--- src/rtl/bitsim_acc_pkg.sv ---
// -----------------------------------------------------------------------------
// bitsim_acc_pkg
// Shared definitions for the one-hot bin accumulator:
//   acc_state_t : controller state (ACCUM collects beats, DRAIN streams bins)
//   NUM_BINS    : number of accumulation bins (one per one-hot decoder line)
//   IDX_W       : width of a bin index
//   multi_hot() : true when more than one bit of a one-hot vector is set
// -----------------------------------------------------------------------------
package bitsim_acc_pkg;

  typedef enum logic {ACCUM, DRAIN} acc_state_t;

  localparam int NUM_BINS = 16;
  localparam int IDX_W    = 4;

  // Clearing the lowest set bit leaves something behind only when at least
  // two bits were set.
  function automatic logic multi_hot(input logic [NUM_BINS-1:0] v);
    logic [NUM_BINS-1:0] one;
    one = {{(NUM_BINS-1){1'b0}}, 1'b1};
    return (v & (v - one)) != '0;
  endfunction

endpackage

--- src/rtl/bin_acc_slice.sv ---
// -----------------------------------------------------------------------------
// bin_acc_slice
// One accumulation bin: a single ACC_W-bit signed register that either clears
// or adds a pre-sign-extended operand. Clear has priority over add.
// Ports:
//   clk      in  clock, rising edge
//   reset    in  asynchronous active-low reset (register -> 0)
//   add_en   in  add operand into the bin this cycle
//   clear    in  force the bin to 0 this cycle
//   operand  in  ACC_W signed addend (already sign-extended)
//   sum      out ACC_W signed current bin value
// -----------------------------------------------------------------------------
module bin_acc_slice #(
  parameter int ACC_W = 20
) (
  input  logic                    clk,
  input  logic                    reset,
  input  logic                    add_en,
  input  logic                    clear,
  input  logic signed [ACC_W-1:0] operand,
  output logic signed [ACC_W-1:0] sum
);

  logic signed [ACC_W-1:0] sum_d;
  logic signed [ACC_W-1:0] sum_q;

  // Addition wraps modulo 2^ACC_W by construction of the fixed-width adder.
  always_comb begin
    sum_d = sum_q;
    if (clear) begin
      sum_d = '0;
    end else if (add_en) begin
      sum_d = sum_q + operand;
    end
  end

  always_ff @(posedge clk or negedge reset) begin
    if (!reset) begin
      sum_q <= '0;
    end else begin
      sum_q <= sum_d;
    end
  end

  assign sum = sum_q;

endmodule

--- src/rtl/onehot_bin_accumulator.sv ---
// -----------------------------------------------------------------------------
// onehot_bin_accumulator
// Consumes beats from a registered 4-to-16 one-hot decoder. Every accepted
// beat adds its signed activation into each bin selected by the one-hot
// vector. After the beat flagged in_last, the 16 bin sums are streamed out
// one per handshake (bin 0 first), then all bins clear for the next group.
// Ports:
//   clk        in  clock, rising edge
//   reset      in  asynchronous active-low reset
//   in_onehot  in  [15:0] bin select; bin k <-> in_onehot[15-k]
//   in_act     in  [ACT_W-1:0] signed activation
//   in_valid   in  beat valid
//   in_last    in  final beat of the group (qualified by in_valid)
//   in_ready   out high only while accumulating
//   out_data   out [ACC_W-1:0] signed bin sum (0 when not draining)
//   out_idx    out [3:0] bin index of out_data
//   out_valid  out drain data valid
//   out_last   out high with the bin-15 beat of the drain
//   out_ready  in  downstream accept
//   err_multi  out sticky: some accepted beat had several one-hot bits set
// -----------------------------------------------------------------------------
module onehot_bin_accumulator
  import bitsim_acc_pkg::*;
#(
  parameter int ACT_W = 8,
  parameter int ACC_W = 20
) (
  input  logic                    clk,
  input  logic                    reset,
  input  logic [NUM_BINS-1:0]     in_onehot,
  input  logic signed [ACT_W-1:0] in_act,
  input  logic                    in_valid,
  input  logic                    in_last,
  output logic                    in_ready,
  output logic signed [ACC_W-1:0] out_data,
  output logic [IDX_W-1:0]        out_idx,
  output logic                    out_valid,
  output logic                    out_last,
  input  logic                    out_ready,
  output logic                    err_multi
);

  localparam logic [IDX_W-1:0] LAST_IDX = IDX_W'(NUM_BINS - 1);
  localparam logic [IDX_W-1:0] IDX_ONE  = IDX_W'(1);

  acc_state_t              state_d, state_q;
  logic [IDX_W-1:0]        idx_d, idx_q;
  logic                    err_multi_d, err_multi_q;

  logic                    accept;
  logic                    drain_hs;
  logic                    clear_all;
  logic [NUM_BINS-1:0]     add_en;
  logic signed [ACC_W-1:0] operand;
  logic signed [ACC_W-1:0] bin_sum [NUM_BINS];

  // Handshake qualifiers depend only on registered state, so there is no
  // combinational path from out_ready to in_ready or from in_* to out_*.
  assign in_ready  = (state_q == ACCUM);
  assign out_valid = (state_q == DRAIN);
  assign accept    = in_valid && in_ready;
  assign drain_hs  = out_valid && out_ready;
  assign clear_all = drain_hs && (idx_q == LAST_IDX);

  // Signed size cast sign-extends the activation to the bin width.
  assign operand = ACC_W'(in_act);

  // Controller next state: idx wraps 15 -> 0 on the final handshake, so it
  // already sits at 0 when the next group's drain begins.
  always_comb begin
    state_d     = state_q;
    idx_d       = idx_q;
    err_multi_d = err_multi_q;
    case (state_q)
      ACCUM: begin
        if (accept) begin
          if (multi_hot(in_onehot)) begin
            err_multi_d = 1'b1;
          end
          if (in_last) begin
            state_d = DRAIN;
            idx_d   = '0;
          end
        end
      end
      DRAIN: begin
        if (drain_hs) begin
          idx_d = idx_q + IDX_ONE;
          if (idx_q == LAST_IDX) begin
            state_d = ACCUM;
          end
        end
      end
      default: begin
        state_d = ACCUM;
        idx_d   = '0;
      end
    endcase
  end

  always_ff @(posedge clk or negedge reset) begin
    if (!reset) begin
      state_q     <= ACCUM;
      idx_q       <= '0;
      err_multi_q <= 1'b0;
    end else begin
      state_q     <= state_d;
      idx_q       <= idx_d;
      err_multi_q <= err_multi_d;
    end
  end

  // Bin array: bin k listens to decoder line 15-k.
  for (genvar k = 0; k < NUM_BINS; k++) begin : g_bin
    assign add_en[k] = accept && in_onehot[NUM_BINS-1-k];

    bin_acc_slice #(
      .ACC_W(ACC_W)
    ) u_slice (
      .clk    (clk),
      .reset  (reset),
      .add_en (add_en[k]),
      .clear  (clear_all),
      .operand(operand),
      .sum    (bin_sum[k])
    );
  end

  // Output mux: bins are registers and idx is a register, so out_data is
  // naturally stable while out_ready stalls the drain.
  assign out_data  = out_valid ? bin_sum[idx_q] : '0;
  assign out_idx   = idx_q;
  assign out_last  = out_valid && (idx_q == LAST_IDX);
  assign err_multi = err_multi_q;

endmodule

--- config.mk ---
export PLATFORM = asap7
export DESIGN_NAME = onehot_bin_accumulator
export DESIGN_NICKNAME = d
export VERILOG_FILES = /design/src/rtl/bitsim_acc_pkg.sv /design/src/rtl/bin_acc_slice.sv /design/src/rtl/onehot_bin_accumulator.sv
export SDC_FILE = /design/constraint.sdc
export NUM_CORES = 1
export LEC_CHECK = 0
export ABC_AREA = 1
export BUFFER_PORTS_ARGS = -buffer_cell BUFx2_ASAP7_75t_R
export CAP_MARGIN = 40
export CORE_MARGIN = 1
export CORE_UTILIZATION = 55
export CORNER = BC
export DETAILED_ROUTE_END_ITERATION = 6
export PLACE_DENSITY = 0.84
export SYNTH_ARGS = -nofsm -noshare
export SYNTH_HDL_FRONTEND = slang
export SYNTH_SLANG_ARGS = --single-unit
--- constraint.sdc ---
# times in ps, capacitances in fF
create_clock -name clk -period 282 [get_ports clk]
set_input_delay 56.4 -clock clk [delete_from_list [all_inputs] [get_ports clk]]
set_output_delay 56.4 -clock clk [all_outputs]
set_load 2 [all_outputs]
==> impl_summary.log, run 1 <==
INFO  metric cellLeakagePower = 351 nW
INFO  metric antennaDiodeCount = 0
INFO  metric place_congestion = between 0.6 and 0.7
INFO  metric crit_path_start_kind = register
INFO  metric cts_made_buffers = 21
INFO  metric setup_repair_after_global_routing_missed_its_margin = yes
INFO  metric synth-async-reset-ratio = 100%
INFO  metric die_height = 34.0 microns
INFO  metric detailed_place.area = approximately 590 sq um
INFO  metric cts_tree = done
INFO  metric biggest_area_consumer_among_synthesized_cells = DFFASRHQNx1
INFO  metric globalRouteOverflowTotal = 0
INFO  metric setup-tns-final = -1295 ps
INFO  metric placedCellCount = 5,541
INFO  metric final_period_minus_worst_setup_slack = 353 ps
INFO  metric dieArea = around 1200 sq um
INFO  metric synth_common_cells = INVx1 (740), NAND2x1 (536), AO21x1 (445)
INFO  metric initial_core_util = 55.3%
INFO  metric clk_root_buffer_cell = BUFx8
INFO  metric failed_checks = setup timing
INFO  metric nNetsFinal = 5,340
INFO  metric maxSlewViolCount = 0
INFO  metric synthDominantCellAreaShare = 22.0%
INFO  metric synth_cell_type_count = 40
INFO  metric yosys_most_used_dff = DFFASRHQNx1
INFO  metric total_switching_power = 10.3 mW
INFO  metric critPathKind = register to output pin
INFO  metric fp-row-count = 118
INFO  metric first_global_vias = 39.6k
INFO  metric finalSetupViolations = 21
INFO  metric p_seq_share = 19.9%
INFO  metric synthCells = 4,860
INFO  metric post_drt_via_cell_ratio = 7.83
INFO  metric power_switching_share = 48.8%
INFO  metric synthesis.yosys.warnings = 1
INFO  metric post-route-period-util = 125%
INFO  metric clock_tree.buffer_depth = 3
INFO  metric synth_seq_area_share = 22.0%
INFO  metric routed_wirelength = 14.0 mm
INFO  metric synth_area_leaders = DFFASRHQNx1 (22%), OAI21x1 (9.1%), NAND2x1 (8.3%)
INFO  metric final_layout_size_suffix_gt1_share = roughly 27%
INFO  metric status = finished, violations left
INFO  metric clkLatencyLatePin = roughly 72 ps
INFO  metric detail_route.first_pass.iterations = 4
INFO  metric finClkSkew = 6.67 ps
INFO  metric worst_slack = -71.0 ps
INFO  metric crit_required = 226 ps
INFO  metric crit_fanout = 20
INFO  metric drv_cap = 0
INFO  metric tightest_slew = about 160 ps
INFO  metric ys_ff_latch = 326
INFO  metric netlist_area = 562 sq um
INFO  metric grt_util_all_layers = between 10 and 15%
INFO  metric drc = 0
INFO  metric finish.utilization = around three fifths
INFO  metric drt_iter0_markers = 870
INFO  metric die_w = between 30 and 40 microns
INFO  metric largest_net_degree_at_the_start_of_global_routing = 52
INFO  metric postRouteAntennaNets = 0
INFO  metric num_vias = 43.9k
INFO  metric clk_transition_reported_paths = 16 ps
INFO  metric postLayoutCellArea = 604 sq um
INFO  metric final-hold-violation-count = 0
INFO  metric hp-class = primary input to register
INFO  metric arrival = 297 ps
INFO  metric max-vdd-ir-drop = 13.1 mV
INFO  metric clock_power_share = 6.9%
INFO  metric cts_max_level = 1
INFO  metric p_comb_share = about three quarters
INFO  metric drt-wirelength-per-cell = 2.50 microns
INFO  metric power_density = 35,000 nW/um^2
INFO  metric floorplan.io_pins = 57
INFO  metric total_number_of_clock_tree_sinks = 326
INFO  metric core_region_area = 1020 sq um
INFO  metric worstSetupEndpointType = output pin
INFO  metric port_buffers = 56
INFO  metric post-dp-hpwl = 11.2 mm
INFO  metric timing.slew.headroom = 50.4%
INFO  metric yosys.cell_count.top_type = INVx1
INFO  metric layout_overhead_on_the_synthesized_area = 7.56%
INFO  metric design_internal_power = 10.8 mW
INFO  metric syn-mean-instance-area = 0.116 sq um
INFO  metric global_route_wire_length_before_repair = 21.2 mm
INFO  metric fmax = 2.83 GHz
INFO  metric layout.cells.non_filler = 5,602
INFO  metric hold_ws = 5.21 ps
## metrics by stage
stage	total power, mW	setup slack, ps
after floorplan	17.2	-0.362
after global placement	19.1	2.49
after detailed placement	19.3	0.465
after CTS	20.9	-64.8
after global routing	21.7	-77.4
final	21.2	-71.0
## cells in the final DEF, fill, tap and decap left out, drive strengths merged
master,instances
OAI22,84
OR2,70
TIEHI,326
NAND2,552
DFFASRHQN,326
XOR2,254
OAI21,439
INV,795
NOR3,17
BUF,326
AND3,54
OR3,7
MAJ,14
AND2,266
XNOR2,189
NOR2,420
FA,16
OR4,11
AO22,17
OA21,276
AOI21,257
AO32,95
AOI22,13
AO221,24
NAND3,13
AO21,445
## final cells by class
type | instances | area, sq um
clock inverters | 5 | 0.437
inverters | 790 | 35.5
clock buffers | 29 | 7.67
well taps | 296 | 8.63
fillers | 4999 | 412
repair buffers | 297 | 30.7
tie cells | 326 | 14.3
multi-input cells | 3533 | 384
flip-flops and latches | 326 | 124
## registers in the layout (all words and copies together) (netlist names)
register,cells
err_multi,1
g_bin.u_slice.sum,320
out_idx,4
out_valid,1
## power by group through the flow
stage / Combinational (mW) / Clock (mW) / Sequential, mW
CTS: 15.3 / 1.46 / 4.18
global placement: 14.9 / 0 / 4.19
finish: 15.5 / 1.47 / 4.20
floorplan: 13.3 / 0 / 3.89
global route: 16.0 / 1.52 / 4.25
detailed placement: 15.1 / 0 / 4.21
## logic make-up (layout without fill, tap and decap cells)
group                      Yosys count  after routing  synth area share (%)
xor gates and xnor gates           443            443                  12.7
AOI/OAI and AO/OA                 1650           1650                  31.9
buffers and inverters             1000           1121                  9.76
adders and majority gates           30             30                 0.908
DFF                                326            326                  22.0
and+or+nand+nor                   1410           1410                  22.7
other                                1            326               0.00778
## worst paths after layout
kind,start,end,slack [ps],cells past startpoint
hold / removal,in_last,out_valid$_DFF_PN0_,5,2
hold reg to reg,g_bin[8].u_slice.sum[1]$_DFFE_PN0P_,g_bin[8].u_slice.sum[1]$_DFFE_PN0P_,41,1
max in group asynchronous,reset,g_bin[4].u_slice.sum[14]$_DFFE_PN0P_,160,4
setup / recovery,out_idx[1]$_DFFE_PN0P_,out_data[6],-71,10
setup reg to reg,out_idx[0]$_DFFE_PN0P_,g_bin[4].u_slice.sum[18]$_DFFE_PN0P_,7,11
min in group asynchronous,reset,g_bin[9].u_slice.sum[11]$_DFFE_PN0P_,18,3
## critical path, stage by stage (launching register included)
cell,delay (ps)
DFFASRHQNx1,51
INVx3,17
BUFx4f,25
AO21x1,21
AO21x1,17
OA21x2,14
OA21x2,15
AOI21x1,11
NAND2x1,12
AOI21x1,14
BUFx2,22
## metal layers
metal	wire length [microns]	vias to the layer above	global-route usage (%)
M1	-	16200	-
M2	4340	23900	32.0
M3	7110	3552	30.7
M4	2040	253	3.43
M5	482	6	3.02
M6	4	0	0
M7	0	-	0
## timing repair
action / CTS / global route
endpoints found under the hold margin: 14 / 0
gates cloned: 1 / 1
hold buffers: 3 / 0
resized for setup: 38 / 11
pin swaps: 3 / 9
setup endpoints to repair: 21 / 49
setup buffers: 17 / 6
Power figures use the tool's default switching activity.
==> run 2, diff against run 1 <==
--- a/config.mk
+++ b/config.mk
@@ -6,8 +6,10 @@
 export NUM_CORES = 1
 export LEC_CHECK = 0
 export ABC_AREA = 1
+export ABC_CLOCK_PERIOD_IN_PS = 282
 export BUFFER_PORTS_ARGS = -buffer_cell BUFx2_ASAP7_75t_R
 export CAP_MARGIN = 40
+export CORE_ASPECT_RATIO = 1.25
 export CORE_MARGIN = 1
 export CORE_UTILIZATION = 55
 export CORNER = BC
==> impl_summary.log, run 2 (synthesis results as in run 1) <==
INFO  metric finalSetupViolations = 21 (unchanged)
INFO  metric post_drt_via_cell_ratio = 7.77 (-0.74%)
INFO  metric crit_fanout = 10 (-50%)
INFO  metric critPathMostFrequentCell = BUFx3
INFO  metric worst_r2r_startpoint = out_idx[1]$_DFFE_PN0P_
INFO  metric critPathKind = register to output pin
INFO  metric failed_checks = setup timing
INFO  metric total_number_of_clock_tree_sinks = 326 (unchanged)
INFO  metric drc = 0 (unchanged)
INFO  metric nNetsFinal = 5,319 (-0.39%)
INFO  metric sequential_cell_area = 124 sq um (unchanged)
INFO  metric fp-row-count = 132 (+12%)
INFO  metric drv_cap = 0 (unchanged)
INFO  metric arrival = 297 ps (about the same)
INFO  metric grt_util_all_layers = 14.4% (+0.19 points)
INFO  metric layout.cells.non_filler = 5,617 (+0.27%)
INFO  metric global_route_wire_length_before_repair = 21.4 mm (+0.93%)
INFO  metric largest_reg_flops = 320 (unchanged)
INFO  metric place_congestion = 0.646 (-0.26%)
INFO  metric layout_overhead_on_the_synthesized_area = 7.71%
INFO  metric die_w = 30.6 microns (-9.9%)
INFO  metric final_period_minus_worst_setup_slack = 354 ps (+0.819 ps)
INFO  metric status = finished, violations left
INFO  metric clkLatencyLatePin = 79 ps (+7 ps)
INFO  metric largest_net_degree_at_the_start_of_global_routing = 52 (unchanged)
INFO  metric final-hold-violation-count = 0 (unchanged)
INFO  metric commonest_non_fill_non_tap_cell_in_the_layout = INVx1
INFO  metric critical_path_buf_inv_count = 5 (+2)
INFO  metric setup_repair_after_global_routing_missed_its_margin = yes
INFO  metric depth_of_the_most_critical_reg_to_reg_path = 12 (+1)
INFO  metric worstPathCellList = BUFx3 -> NOR2x2 -> INVx5 -> BUFx6f -> OA21x2 -> OAI21x1 -> INVx1 -> AO221x1 -> AOI21x1 -> BUFx3
INFO  metric maxSlewViolCount = 0 (unchanged)
INFO  metric hp-class = primary input to register
INFO  metric design_internal_power = 10.8 mW (about the same)
INFO  metric detail_route.first_pass.iterations = 6 (+2)
INFO  metric ff2ff_setup_slack = 6 ps (about the same)
INFO  metric clk_root_buffer_cell = BUFx8
INFO  metric floorplan.io_pins = 57 (unchanged)
INFO  metric crit_required = 226 ps (about the same)
INFO  metric worst_hold_startpoint = in_onehot[10]
INFO  metric antennaDiodeCount = 0 (unchanged)
INFO  metric p_comb_share = 73.2% (about the same)
INFO  metric die_height = 37.7 microns (+11%)
INFO  metric slowest_stage_delay_on_critical_path = 49 ps (-2 ps)
INFO  metric routed_wirelength = 14.1 mm (+1.1%)
INFO  metric clock_power_share = 7.1% (+0.2 points)
INFO  metric clk_transition_reported_paths = 19 ps (+4 ps)
INFO  metric cellLeakagePower = 352 nW (+0.35%)
INFO  metric placedCellCount = 5,552 (+0.20%)
INFO  metric crit_path_start_kind = register
INFO  metric most-common-layout-cells = INVx1 (733), NAND2x1 (535), OAI21x1 (439)
INFO  metric clock_tree.buffer_depth = 3 (unchanged)
INFO  metric core_region_area = 1020 sq um (about the same)
INFO  metric post-route-period-util = 125% (+0.29 points)
INFO  metric final_layout_size_suffix_gt1_share = 27.3% (-0.16 points)
INFO  metric cts_tree = done
INFO  metric tightest_slew = 158 ps (-0.519 ps)
INFO  metric timing.slew.headroom = 50.6% (+0.16 points)
INFO  metric max-vdd-ir-drop = 10.2 mV (-22%)
INFO  metric worst_slack = -71.8 ps (-0.819 ps)
INFO  metric worst_path_dominant_cell_family = buffers and inverters
INFO  metric power_switching_share = 48.8% (+0.061 points)
INFO  metric place_worst_setup_slack = -8.92 ps (-9.39 ps)
INFO  metric total_switching_power = 10.3 mW (+0.28%)
INFO  metric cts_made_buffers = 20 (-4.8%)
INFO  metric port_buffers = 56 (unchanged)
INFO  metric timing.critical_path.depth = 10 (unchanged)
INFO  metric drt_iter0_markers = 895 (+2.9%)
INFO  metric dieArea = 1150 sq um (about the same)
INFO  metric post-dp-hpwl = 11.3 mm (+0.62%)
INFO  metric fillerInstances = 5,042 (+0.86%)
INFO  metric drt-wirelength-per-cell = 2.51 microns (+0.79%)
INFO  metric first_global_vias = 40.2k (+1.4%)
INFO  metric worstSetupEndpointType = output pin
INFO  metric design_power_total = 21.2 mW (+0.15%)
INFO  metric p_seq_share = 19.7% (-0.2 points)
INFO  metric power_density = 35,000 nW/um^2 (about the same)
INFO  metric setup-tns-final = -1347 ps (-52.2 ps)
INFO  metric postLayoutCellArea = 605 sq um (+0.13%)
INFO  metric cp_slowest_cell = DFFASRHQNx1
INFO  metric fmax = 2.83 GHz (-0.23%)
INFO  metric whs_path_depth = 2 (unchanged)
INFO  metric cts_max_level = 1 (unchanged)
INFO  metric timing.hold.worst_endpoint = g_bin[5].u_slice.sum[5]$_DFFE_PN0P_
INFO  metric r2r-end = g_bin[13].u_slice.sum[10]$_DFFE_PN0P_
INFO  metric multiInputGateArea = 384 sq um (about the same)
INFO  metric detailed_place.area = 592 sq um (-0.14%)
INFO  metric initial_core_util = 55.3% (about the same)
INFO  metric num_vias = 43.6k (-0.48%)
INFO  metric finClkSkew = 12.1 ps (+5.43 ps)
INFO  metric postRouteAntennaNets = 0 (unchanged)
INFO  metric globalRouteOverflowTotal = 0 (unchanged)
## run 2: cell types whose count changed in the layout (fill, tap and decap cells not counted), sizes merged
cell,change
INV,-2
BUF,-19
CKINVDC,+1
## run 2: cell type report
cell class	instances	area share (%)
clock buffers	30	1.30
clock inverters	4	0.106
inverters	790	5.89
multi-input cells	3533	63.4
flip-flops and latches	326	20.4
well taps	331	1.59
tie cells	326	2.36
repair buffers	277	4.94
## run 2: worst max-delay path by stage
stage                                 from                                     to
floorplan                        in_act[0]  g_bin[10].u_slice.sum[12]$_DFFE_PN0P_
global placement                 in_act[7]  g_bin[15].u_slice.sum[12]$_DFFE_PN0P_
detailed placement               in_act[7]  g_bin[15].u_slice.sum[12]$_DFFE_PN0P_
CTS                 out_idx[1]$_DFFE_PN0P_                           out_data[15]
global route        out_idx[0]$_DFFE_PN0P_                           out_data[10]
finish              out_idx[1]$_DFFE_PN0P_                            out_data[5]
## run 2: timing repair
action | 4_1_cts | 5_1_grt
hold buffers | 4 | 0
gates resized for setup | 40 | 32
hold endpoints to repair | 25 | 0
endpoints found under the setup margin | 22 | 27
setup buffers | 12 | 7
pin swaps | 10 | 10
cloned | 6 | 2
## run 2: stage by stage
step	hold WS (ps)	util, %
6_report	4.92	59.6
5_1_grt	0.514	59.6
4_1_cts	0.149	59.4
3_5_place_dp	37.3	58.2
3_3_place_gp	37.2	58.2
2_1_floorplan	35.9	-
## run 2: per-layer routing
| metal | wire length [microns] | GRT usage (%) |
|---|---|---|
| M2 | 3990 | 29.3 |
| M3 | 7700 | 33.4 |
| M4 | 1750 | 2.31 |
| M5 | 686 | 4.57 |
| M6 | 2 | 0 |
| M7 | 0 | 0 |
## run 2: power groups by stage
stage	Clock (mW)	Sequential, mW	Combinational, mW
6_report	1.50	4.18	15.5
5_1_grt	1.54	4.23	16.0
4_1_cts	1.49	4.16	15.3
3_5_place_dp	0	4.19	15.0
3_3_place_gp	0	4.18	14.9
2_1_floorplan	0	3.89	13.3
